[src/rtl/max_pkg.sv]
// Shared types and constants for the streaming frame-maximum controller.
// MAX_STREAM_APPROX_EN selects the approximate comparison mode in max_core.
package max_pkg;

    typedef enum logic [1:0] {
        IDLE  = 2'd0,
        ACCUM = 2'd1,
        HOLD  = 2'd2
    } state_t;

    localparam int DW_DEF = 6;
    localparam int LW_DEF = 4;

    // Clears the LSB of the selected maximum in approximate mode
    localparam logic [63:0] APPROX_MASK = ~64'd1;

endpackage

[src/rtl/max_core.sv]
// Combinational compare/select between a candidate sample (a) and a running max (b).
// MAX_STREAM_APPROX_EN ignores bit 0 in the compare and clears it in the result.
module max_core
    import max_pkg::*;
#(
    parameter int DW = DW_DEF
) (
    input  logic [DW-1:0] a,
    input  logic [DW-1:0] b,
    output logic          gt,
    output logic [DW-1:0] max
);

`ifdef MAX_STREAM_APPROX_EN
    localparam logic [DW-1:0] MASK = APPROX_MASK[DW-1:0];

    always_comb begin
        gt  = a[DW-1:1] > b[DW-1:1];
        max = (gt ? a : b) & MASK;
    end
`else
    always_comb begin
        gt  = a > b;
        max = gt ? a : b;
    end
`endif

endmodule

[src/rtl/max_stream_ctrl.sv]
// Streams a frame of samples and reports its maximum and first index.
// Comparison mode is chosen in max_core via MAX_STREAM_APPROX_EN.
module max_stream_ctrl
    import max_pkg::*;
#(
    parameter int DW = DW_DEF,
    parameter int LW = LW_DEF
) (
    input  logic          clk,
    input  logic          rst,
    input  logic [LW-1:0] cfg_len,
    input  logic          s_valid,
    output logic          s_ready,
    input  logic [DW-1:0] s_data,
    output logic          m_valid,
    input  logic          m_ready,
    output logic [DW-1:0] m_max,
    output logic [LW-1:0] m_idx
);

    localparam logic [LW:0] ONE = {{LW{1'b0}}, 1'b1};

    state_t        state;
    logic [LW:0]   cnt;
    logic [LW:0]   len;
    logic [LW:0]   cnt_next;
    logic [LW:0]   cfg_full;
    logic          accept;
    logic [DW-1:0] core_b;
    logic [DW-1:0] core_max;
    logic          core_gt;

    // Length 0 encodes a full 2^LW frame, hence the extra counter bit
    assign cfg_full = (cfg_len == '0) ? {1'b1, {LW{1'b0}}}
                                      : {1'b0, cfg_len};
    assign cnt_next = cnt + ONE;
    assign accept   = s_valid & s_ready;

    // First beat is also routed through the core so it sees the same masking
    assign core_b = (state == IDLE) ? '0 : m_max;

    max_core #(.DW(DW)) u_core (
        .a   (s_data),
        .b   (core_b),
        .gt  (core_gt),
        .max (core_max)
    );

    always_ff @(posedge clk or posedge rst) begin
        if (rst) begin
            state   <= IDLE;
            s_ready <= 1'b1;
            m_valid <= 1'b0;
            m_max   <= '0;
            m_idx   <= '0;
            cnt     <= '0;
            len     <= '0;
        end else begin
            unique case (state)
                IDLE: begin
                    if (accept) begin
                        len   <= cfg_full;
                        m_max <= core_max;
                        m_idx <= '0;
                        cnt   <= ONE;
                        if (cfg_full == ONE) begin
                            state   <= HOLD;
                            s_ready <= 1'b0;
                            m_valid <= 1'b1;
                        end else begin
                            state <= ACCUM;
                        end
                    end
                end
                ACCUM: begin
                    if (accept) begin
                        cnt <= cnt_next;
                        if (core_gt) begin
                            m_max <= core_max;
                            m_idx <= cnt[LW-1:0];
                        end
                        if (cnt_next == len) begin
                            state   <= HOLD;
                            s_ready <= 1'b0;
                            m_valid <= 1'b1;
                        end
                    end
                end
                HOLD: begin
                    if (m_valid && m_ready) begin
                        state   <= IDLE;
                        s_ready <= 1'b1;
                        m_valid <= 1'b0;
                    end
                end
                default: begin
                    state   <= IDLE;
                    s_ready <= 1'b1;
                    m_valid <= 1'b0;
                end
            endcase
        end
    end

endmodule

[config.mk]
export PLATFORM = ihp-sg13g2
export DESIGN_NAME = max_stream_ctrl
export DESIGN_NICKNAME = d
export VERILOG_FILES = /design/src/rtl/max_pkg.sv /design/src/rtl/max_core.sv /design/src/rtl/max_stream_ctrl.sv
export SDC_FILE = /design/constraint.sdc
export NUM_CORES = 1
export LEC_CHECK = 0
export ABC_AREA = 1
export BUFFER_PORTS_ARGS = -buffer_cell sg13g2_buf_2
export CAP_MARGIN = 25
export CORE_MARGIN = 20
export CORE_UTILIZATION = 40
export DETAILED_ROUTE_END_ITERATION = 8
export MAX_ROUTING_LAYER = Metal4
export SYNTH_ARGS = -nofsm -noshare
export SYNTH_HDL_FRONTEND = slang
export SYNTH_HIERARCHICAL = 1
export SYNTH_SLANG_ARGS = --single-unit
[constraint.sdc]
create_clock -name clk -period 1.8 [get_ports clk]
set_clock_uncertainty 0.1 [all_clocks]
set_input_delay 0.27 -clock clk [delete_from_list [all_inputs] [get_ports clk]]
set_output_delay 0.27 -clock clk [all_outputs]
set_load 0.05 [all_outputs]
==> impl_metrics.csv, run 1 <==
group,metric,value,unit
run_status,status,"complete, no violations",
sta,setup_viol,0,
clock_tree,insertion_delay,0.19,ns
pwr,p_leak,203,nW
clock_tree,ctsHoldBuffers,0,
yosys,synth-seq-area-share,0.459,
clock_tree,clk_transition_reported_paths,0.05,ns
layout,nFillCells,397,
route,drc_errors,0,
placement,routabilityCongestion,0.595,
setup_path,cp_max_fo,7,
route,drt-wirelength-per-cell,19.4,µm
yosys,yosysWarnings,4,
setup_path,worstPathRequired,1.76,ns
floorplan,initial_core_util,0.425,
route,vias_per_cell,5.37,
sta,tns,0,ns
clock_tree,cts_tree,"built",
layout,final_cell_mix,"nand2_1, inv_1, buf_2",
setup_path,worstSetupPathType,"flip-flop to flip-flop",
min_path,hp-start,"cfg_len[2]",
setup_path,worst_r2r_startpoint,"state[0]",
floorplan,die_area,14400,µm²
route,vias,1166,
yosys,synth_nets,195,
route,antenna_left,0,
setup_path,startpoint,"state[0]",
placement,placedCellCount,211,
layout,drive_gt1_frac,0.244,
global_routing,grt_start_max_net_pins,9,
sta,fmax,614,MHz
yosys,ys_ff_latch,24,
layout,diodes,0,
min_path,hold_path_class,"input port to flip-flop",
floorplan,core_region_area,6020,µm²
floorplan,rows,20,
sta,timing.final.crit_share,0.905,
route,dr.pass1.iters,4,
job,maxCapViolCount,0,
pwr,vdd.ir_drop.worst,5.07,mV
clock_tree,cts_buffer_depth,2,
global_routing,grt_pass1_wl,6720,µm
sta,hold_slack,0.146,ns
yosys,ys_types,24,
floorplan,nWellTaps,0,
layout,area_growth,12.0,%
placement,portBuffers,25,
layout,layout_commonest_cell,"nand2_1",
clock_tree,post-cts-setup-buffers,0,
clock_tree,cts.sinks,24,
yosys,synthCells,181,
global_routing,grt_pass1_vias,1192,
route,wirelength,4210,µm
floorplan,dieWidth,120,µm
sta,fin_ws,0.172,ns
sta,hold_viol,0,
floorplan,fp.dieH,120,µm
setup_path,worstPathArrival,1.59,ns
pwr,powerDensity,845,nW/µm²
global_routing,antenna_found_initial,0,
global_routing,grt.total_usage,0.0597,
global_routing,gr-total-overflow,0,
route,drtIter0Drc,77,
sta,rsz0062_at_grt,"no",
placement,dp_worst_setup_slack,0.127,ns
sta,drv_fanout,0,
yosys,syn_avg_cell_area,14.2,µm²
placement,place_hpwl,3440,µm
sta,tightest_slew,0.477,ns
floorplan,ioPinCount,26,
yosys,netlist_area,2560,µm²
pwr,power,2.42,mW
clock_tree,cts-root-buf,"buf_4",
setup_path,crit_path_end_kind,"flip-flop",
clock_tree,numCtsBuffers,5,
layout,finalNetCount,233,
layout,fin_cells,217,
clock_tree,h-tree-depth,2,
sta,maxSlewViolCount,0,
clock_tree,post_cts_resized,0,
sta,period_needed,1.63,ns
setup_path,cp-start-kind,"flip-flop",
sta,max_slew_margin,0.810,
-- cell type report --
class                           instances  area [µm²]  share of cell area
Inverter                               30         172              0.0601
Clock buffer                            5        72.6              0.0253
Multi-Input combinational cell        125        1160               0.405
Timing Repair Buffer                   33         288               0.101
Sequential cell                        24        1180               0.410
-- sequential cells by signal, indices dropped and copies added (netlist names) --
| register | flops |
|---|---|
| m_idx | 4 |
| m_valid | 1 |
| cnt | 5 |
| state | 2 |
| len | 5 |
| s_ready | 1 |
| m_max | 6 |
-- path summary, 6_finish.rpt --
kind / end / slack (ns) / cells after the start
setup / recovery: m_idx[3] / 0.17 / 16
hold / removal: len[2] / 0.15 / 3
min in group asynchronous: cnt[3] / 0.24 / 2
hold reg to reg: m_idx[0] / 0.19 / 2
setup reg to reg: m_idx[3] / 0.17 / 16
max in group asynchronous: len[3] / 1.06 / 3
-- per-stage QoR --
stage | util | area, µm²
2_1_floorplan | - | 2560
3_3_place_gp | 0.463 | 2790
3_5_place_dp | 0.463 | 2790
4_1_cts | 0.475 | 2860
5_1_grt | 0.477 | 2870
6_report | 0.477 | 2870
-- kinds of logic after synthesis --
logic type	synth area share
AO/OA/AOI/OAI	0.0856
multiplexers	0.0354
buffers and inverters	0.0878
flip-flops	0.459
XOR/XNOR	0.0170
AND/OR/NAND/NOR	0.315
-- where the power goes --
part,internal [mW],switching [mW],total [mW]
sequential,1.06,0.113,1.17
combinational,0.385,0.653,1.04
clock,0.102,0.109,0.212
-- cell usage after synthesis (all sizes together) --
cell type   n  area, µm²
o21ai      14        127
nand2b      2       18.1
xor2        2       29.0
nand4       1       10.9
dfrbpq     24       1180
xnor2       1       14.5
a22oi       4       43.4
nand3      17        154
nor2b       6       54.4
a21oi       4       36.3
buf         2       52.6
nor2       11       98.0
nand2      54        435
inv        30        172
a21o        1       12.7
mux2        5       90.7
nor3        2       25.4
nor4        1       10.9
-- critical path, stage by stage (launching register included) --
cell,delay [ns]
dfrbpq_1,0.21
nor2_1,0.22
nor2b_1,0.13
inv_4,0.04
nand2_1,0.06
nand2_2,0.04
nand2_2,0.05
nand2_2,0.03
nand2_2,0.05
nand2_2,0.06
nand2_2,0.09
inv_1,0.05
o21ai_1,0.08
buf_2,0.11
inv_2,0.06
nand3_1,0.08
o21ai_1,0.05
-- per-layer routing --
metal	vias to the layer above	wire length, µm	GRT usage
Metal3	10	1990	0.0759
Metal2	492	2180	0.0978
Metal4	0	42	0
Metal1	664	-	-
Metal5	-	0	-
(Power assumes the default switching activity.)
==> run 2, diff against run 1 <==
--- a/config.mk
+++ b/config.mk
@@ -12,6 +12,7 @@
 export CORE_UTILIZATION = 40
 export DETAILED_ROUTE_END_ITERATION = 8
 export MAX_ROUTING_LAYER = Metal4
+export PLACE_DENSITY = 0.68
 export SYNTH_ARGS = -nofsm -noshare
 export SYNTH_HDL_FRONTEND = slang
 export SYNTH_HIERARCHICAL = 1
==> impl_metrics.csv, run 2 (synthesis gave the netlist of run 1 again) <==
group,metric,value,unit
run_status,status,"complete, no violations",
route,wirelength,4100,µm
clock_tree,insertion_delay,0.19,ns
layout,layout_commonest_cell,"nand2_1",
setup_path,cp_max_fo,7,
clock_tree,cts.sinks,24,
sta,drv_fanout,0,
sta,fin_ws,0.172,ns
layout,regMostFlops,"m_max",
setup_path,cp_cell_sequence,"nor2_2 -> nor2b_1 -> inv_4 -> nand2_1 -> nand2_2 -> nand2_2 -> nand2_2 -> nand2_2 -> nand2_2 -> nand2_2 -> inv_1 -> o21ai_1 -> buf_1 -> mux2_1",
layout,finalNetCount,233,
setup_path,worstSetupPathType,"flip-flop to flip-flop",
job,maxCapViolCount,0,
layout,largest_reg_flops,6,
route,metal2Wirelength,2370,µm
route,route.metal4.wl,10,µm
placement,dp_worst_setup_slack,0.0926,ns
setup_path,cp_slowest_cell,"dfrbpq_1",
clock_tree,numCtsBuffers,5,
route,metal3WireLength,1720,µm
pwr,power,2.42,mW
clock_tree,post_cts_resized,0,
floorplan,dieWidth,120,µm
global_routing,grt.total_usage,0.0580,
pwr,powerDensity,843,nW/µm²
global_routing,gr-total-overflow,0,
clock_tree,clk_transition_reported_paths,0.04,ns
pwr,vdd.ir_drop.worst,4.32,mV
clock_tree,ctsHoldBuffers,0,
layout,diodes,0,
layout,drive_gt1_frac,0.240,
setup_path,crit_path_end_kind,"flip-flop",
floorplan,fp.dieH,120,µm
sta,setup_viol,0,
sta,hold_viol,0,
route,vias_per_cell,5.30,
route,drt-wirelength-per-cell,18.9,µm
placement,routabilityCongestion,0.594,
floorplan,rows,20,
global_routing,grt_pass1_wl,6660,µm
layout,area_growth,12.0,%
floorplan,die_area,14400,µm²
layout,nFillCells,391,
setup_path,path_buf_inv,3,
sta,fmax,614,MHz
floorplan,ioPinCount,26,
setup_path,cp-start-kind,"flip-flop",
route,vias,1151,
route,drc_errors,0,
clock_tree,post-cts-setup-buffers,0,
global_routing,grt_start_max_net_pins,9,
clock_tree,cts-root-buf,"buf_4",
layout,top_regs,"m_max x6, cnt x5, len x5",
sta,max_slew_margin,0.829,
setup_path,worstPathArrival,1.60,ns
layout,seqCellArea,1180,µm²
setup_path,worstPathRequired,1.78,ns
setup_path,critPathMostFrequentCell,"nand2_2",
pwr,p_leak,205,nW
placement,place_hpwl,3410,µm
sta,tns,0,ns
sta,maxSlewViolCount,0,
layout,multi_input_area,1160,µm²
sta,period_needed,1.63,ns
route,drtIter0Drc,35,
clock_tree,h-tree-depth,2,
clock_tree,cts_tree,"built",
route,antenna_left,0,
route,dr.pass1.iters,4,
layout,final_cell_mix,"nand2_1, inv_1, buf_2",
setup_path,critPathMaxStageDelay,0.23,ns
floorplan,core_region_area,6020,µm²
sta,timing.final.crit_share,0.904,
clock_tree,cts_buffer_depth,2,
min_path,hold_path_class,"input port to flip-flop",
floorplan,initial_core_util,0.425,
sta,hold_slack,0.146,ns
placement,portBuffers,25,
global_routing,antenna_found_initial,0,
global_routing,grt_pass1_vias,1163,
sta,rsz0062_at_grt,"no",
sta,tightest_slew,0.429,ns
floorplan,nWellTaps,0,
setup_path,crit_family,"simple AND/OR/NAND/NOR gates",
## run 2: changes by cell type in the layout (fill, tap and decap cells not counted)
| cell | delta |
|---|---|
| nor2_1 | -1 |
| buf_1 | +2 |
| buf_2 | -2 |
| nor2_2 | +1 |
## run 2: final cells by class
cell class | instances | area share
clock buffer | 5 | 0.0253
timing repair buffer | 33 | 0.0992
multi-input combinational | 125 | 0.406
sequential | 24 | 0.410
inverter | 30 | 0.0601
## run 2: power by group
part	switching, mW	internal [mW]
clock	0.106	0.102
combinational	0.652	0.383
sequential	0.114	1.06
total	0.873	1.55
## run 2: worst reg2reg max path: stages, from the launching register on
cell and delay, ns:
dfrbpq_1 0.23, nor2_2 0.10, nor2b_1 0.15, inv_4 0.05, nand2_1 0.05, nand2_2 0.05, nand2_2 0.04, nand2_2 0.04
nand2_2 0.03, nand2_2 0.09, nand2_2 0.08, inv_1 0.04, o21ai_1 0.10, buf_1 0.18, mux2_1 0.19
## run 2: routing by layer
layer   part of all wire  GRT usage
Metal5                 0          -
Metal4            0.0024          0
Metal3              0.42     0.0605
Metal2              0.58      0.113
## run 2: worst paths after layout
path	startpoint	end	slack (ns)	cells past startpoint
setup / recovery	state[0]	m_max[2]	0.17	14
hold / removal	cfg_len[1]	len[1]	0.15	3
setup reg to reg	state[0]	m_max[2]	0.17	14
hold reg to reg	m_idx[2]	m_idx[2]	0.20	2
max in group asynchronous	rst	s_ready	1.01	3
min in group asynchronous	rst	m_max[1]	0.30	2
## run 2: per-stage QoR
stage                     utilization  cell area, µm²  instances
after floorplan                     -            2560        181
after global placement          0.464            2790        212
after detailed placement        0.464            2790        212
after CTS                       0.476            2870        217
after global routing            0.477            2870        217
final                           0.477            2870        217
==> run 3, diff against run 2 <==
--- a/config.mk
+++ b/config.mk
@@ -6,13 +6,13 @@
 export NUM_CORES = 1
 export LEC_CHECK = 0
 export ABC_AREA = 1
-export BUFFER_PORTS_ARGS = -buffer_cell sg13g2_buf_2
 export CAP_MARGIN = 25
-export CORE_MARGIN = 20
+export CORE_MARGIN = 24
 export CORE_UTILIZATION = 40
 export DETAILED_ROUTE_END_ITERATION = 8
+export DONT_BUFFER_PORTS = 1
 export MAX_ROUTING_LAYER = Metal4
-export PLACE_DENSITY = 0.68
+export PLACE_DENSITY = 0.63
 export SYNTH_ARGS = -nofsm -noshare
 export SYNTH_HDL_FRONTEND = slang
 export SYNTH_HIERARCHICAL = 1
==> impl_metrics.csv, run 3 (synthesis gave the netlist of run 1 again) <==
group,metric,value,unit
placement,place_hpwl,3870,µm
clock_tree,insertion_delay,0.19,ns
placement,portBuffers,0,
sta,fin_ws,0.198,ns
route,antenna_left,0,
layout,largest_reg_flops,6,
layout,seqCellArea,1180,µm²
pwr,vdd.ir_drop.worst,4.39,mV
min_path,hold_path_class,"input port to flip-flop",
pwr,p_leak,212,nW
floorplan,initial_core_util,0.425,
sta,drv_fanout,0,
layout,area_growth,5.52,%
sta,max_slew_margin,0.813,
layout,regMostFlops,"m_max",
sta,tns,0,ns
layout,diodes,0,
setup_path,cp-start-kind,"flip-flop",
sta,fmax,624,MHz
sta,hold_viol,0,
clock_tree,cts_tree,"built",
route,dr.pass1.iters,4,
setup_path,crit_path_end_kind,"flip-flop",
floorplan,nWellTaps,0,
sta,maxSlewViolCount,0,
layout,multi_input_area,1170,µm²
floorplan,core_region_area,6020,µm²
setup_path,cp_max_fo,8,
sta,period_needed,1.60,ns
placement,dp_worst_setup_slack,0.0789,ns
clock_tree,cts.sinks,24,
setup_path,cp_slowest_cell,"dfrbpq_1",
setup_path,rrSetupSlack,0.20,ns
global_routing,grt.total_usage,0.0592,
global_routing,grt_pass1_vias,1196,
global_routing,grt_pass1_wl,7560,µm
setup_path,worstSetupPathType,"flip-flop to flip-flop",
route,route.metal4.wl,151,µm
job,maxCapViolCount,0,
clock_tree,numCtsBuffers,5,
route,drtIter0Drc,37,
layout,final_cell_mix,"nand2_1, inv_1, dfrbpq_1",
run_status,status,"complete, no violations",
floorplan,rows,20,
global_routing,grt_start_max_net_pins,9,
clock_tree,clk_transition_reported_paths,0.05,ns
layout,finalNetCount,214,
setup_path,cp_cell_sequence,"nor2_2 -> nor2b_1 -> inv_2 -> nor2_2 -> nor2_2 -> nand2_2 -> nand2_2 -> nand2_2 -> nand2_2 -> nand2_2 -> inv_1 -> o21ai_1 -> buf_4 -> mux2_1",
layout,nFillCells,396,
sta,setup_viol,0,
setup_path,worstPathRequired,1.77,ns
layout,layout_commonest_cell,"nand2_1",
clock_tree,cts_buffer_depth,2,
route,vias,1190,
clock_tree,h-tree-depth,2,
global_routing,antenna_found_initial,0,
route,metal3WireLength,2140,µm
placement,routabilityCongestion,0.570,
route,vias_per_cell,6.01,
sta,rsz0062_at_grt,"no",
route,drc_errors,0,
layout,drive_gt1_frac,0.157,
setup_path,critPathMostFrequentCell,"nand2_2",
route,wirelength,4640,µm
floorplan,ioPinCount,26,
route,metal2Wirelength,2350,µm
setup_path,worstPathArrival,1.57,ns
sta,timing.final.crit_share,0.890,
route,drt-wirelength-per-cell,23.4,µm
floorplan,fp.dieH,128,µm
floorplan,die_area,16400,µm²
clock_tree,cts-root-buf,"buf_4",
setup_path,critPathMaxStageDelay,0.23,ns
pwr,powerDensity,892,nW/µm²
layout,top_regs,"m_max x6, cnt x5, len x5",
sta,tightest_slew,0.469,ns
floorplan,dieWidth,128,µm
global_routing,gr-total-overflow,0,
==> run 3: cell count changes in the layout (fill, tap and decap cells not counted) <==
cell and delta:
buf_2 -24, buf_1 +4, buf_4 +1, nor2_1 -1, nor2_2 +1, nor2b_1 -1
nor2b_2 +1
==> run 3: critical path: cells and delay by family (launching register included) <==
family | cells | cell delay, ns
AO/OA/AOI/OAI | 1 | 0.12
buffers and inverters | 3 | 0.25
flip-flops | 1 | 0.23
multiplexers | 1 | 0.16
AND/OR/NAND/NOR | 9 | 0.62
==> run 3: area by class of cell <==
| class | count | share of cell area |
|---|---|---|
| flip-flops and latches | 24 | 0.435 |
| multi-input cells | 125 | 0.434 |
| inverters | 30 | 0.0638 |
| repair buffers | 14 | 0.0409 |
| clock buffers | 5 | 0.0268 |
==> run 3: power by group <==
group	switching (mW)	internal, mW
Sequential	0.189	1.06
Clock	0.107	0.102
Combinational	0.605	0.347
==> run 3: path summary, 6_finish.rpt <==
kind | start | to | cells after the start
min | cfg_len[2] | len[2] | 2
min in group asynchronous | rst | cnt[0] | 1
max in group asynchronous | rst | len[0] | 2
max | state[0] | m_max[4] | 14
max reg2reg | state[0] | m_max[4] | 14
min reg2reg | len[3] | len[3] | 2
==> run 3: what timing repair did <==
item | in CTS | in global routing
endpoints found under the hold margin | 0 | 0
resized for setup | 0 | 4
hold buffers | 0 | 0
endpoints found under the setup margin | 0 | 10
setup buffers | 0 | 1
==> run 3: metal layers <==
layer | share of wire | global-route usage | up-vias
Metal1 | - | - | 629
Metal2 | 0.51 | 0.105 | 537
Metal3 | 0.46 | 0.0694 | 24
Metal4 | 0.033 | 0 | 0
Metal5 | 0 | - | -
==> run 3: through the flow <==
step	hold slack (ns)	std cells	utilization	total power, mW	cell area, µm²
finish	0.0773	198	0.449	2.41	2700
CTS	0.0683	197	0.445	2.41	2680
global route	0.0601	198	0.449	2.58	2700
detailed placement	0.203	192	0.433	2.20	2610
floorplan	0.183	181	-	2.02	2560
global placement	0.203	192	0.433	2.16	2610
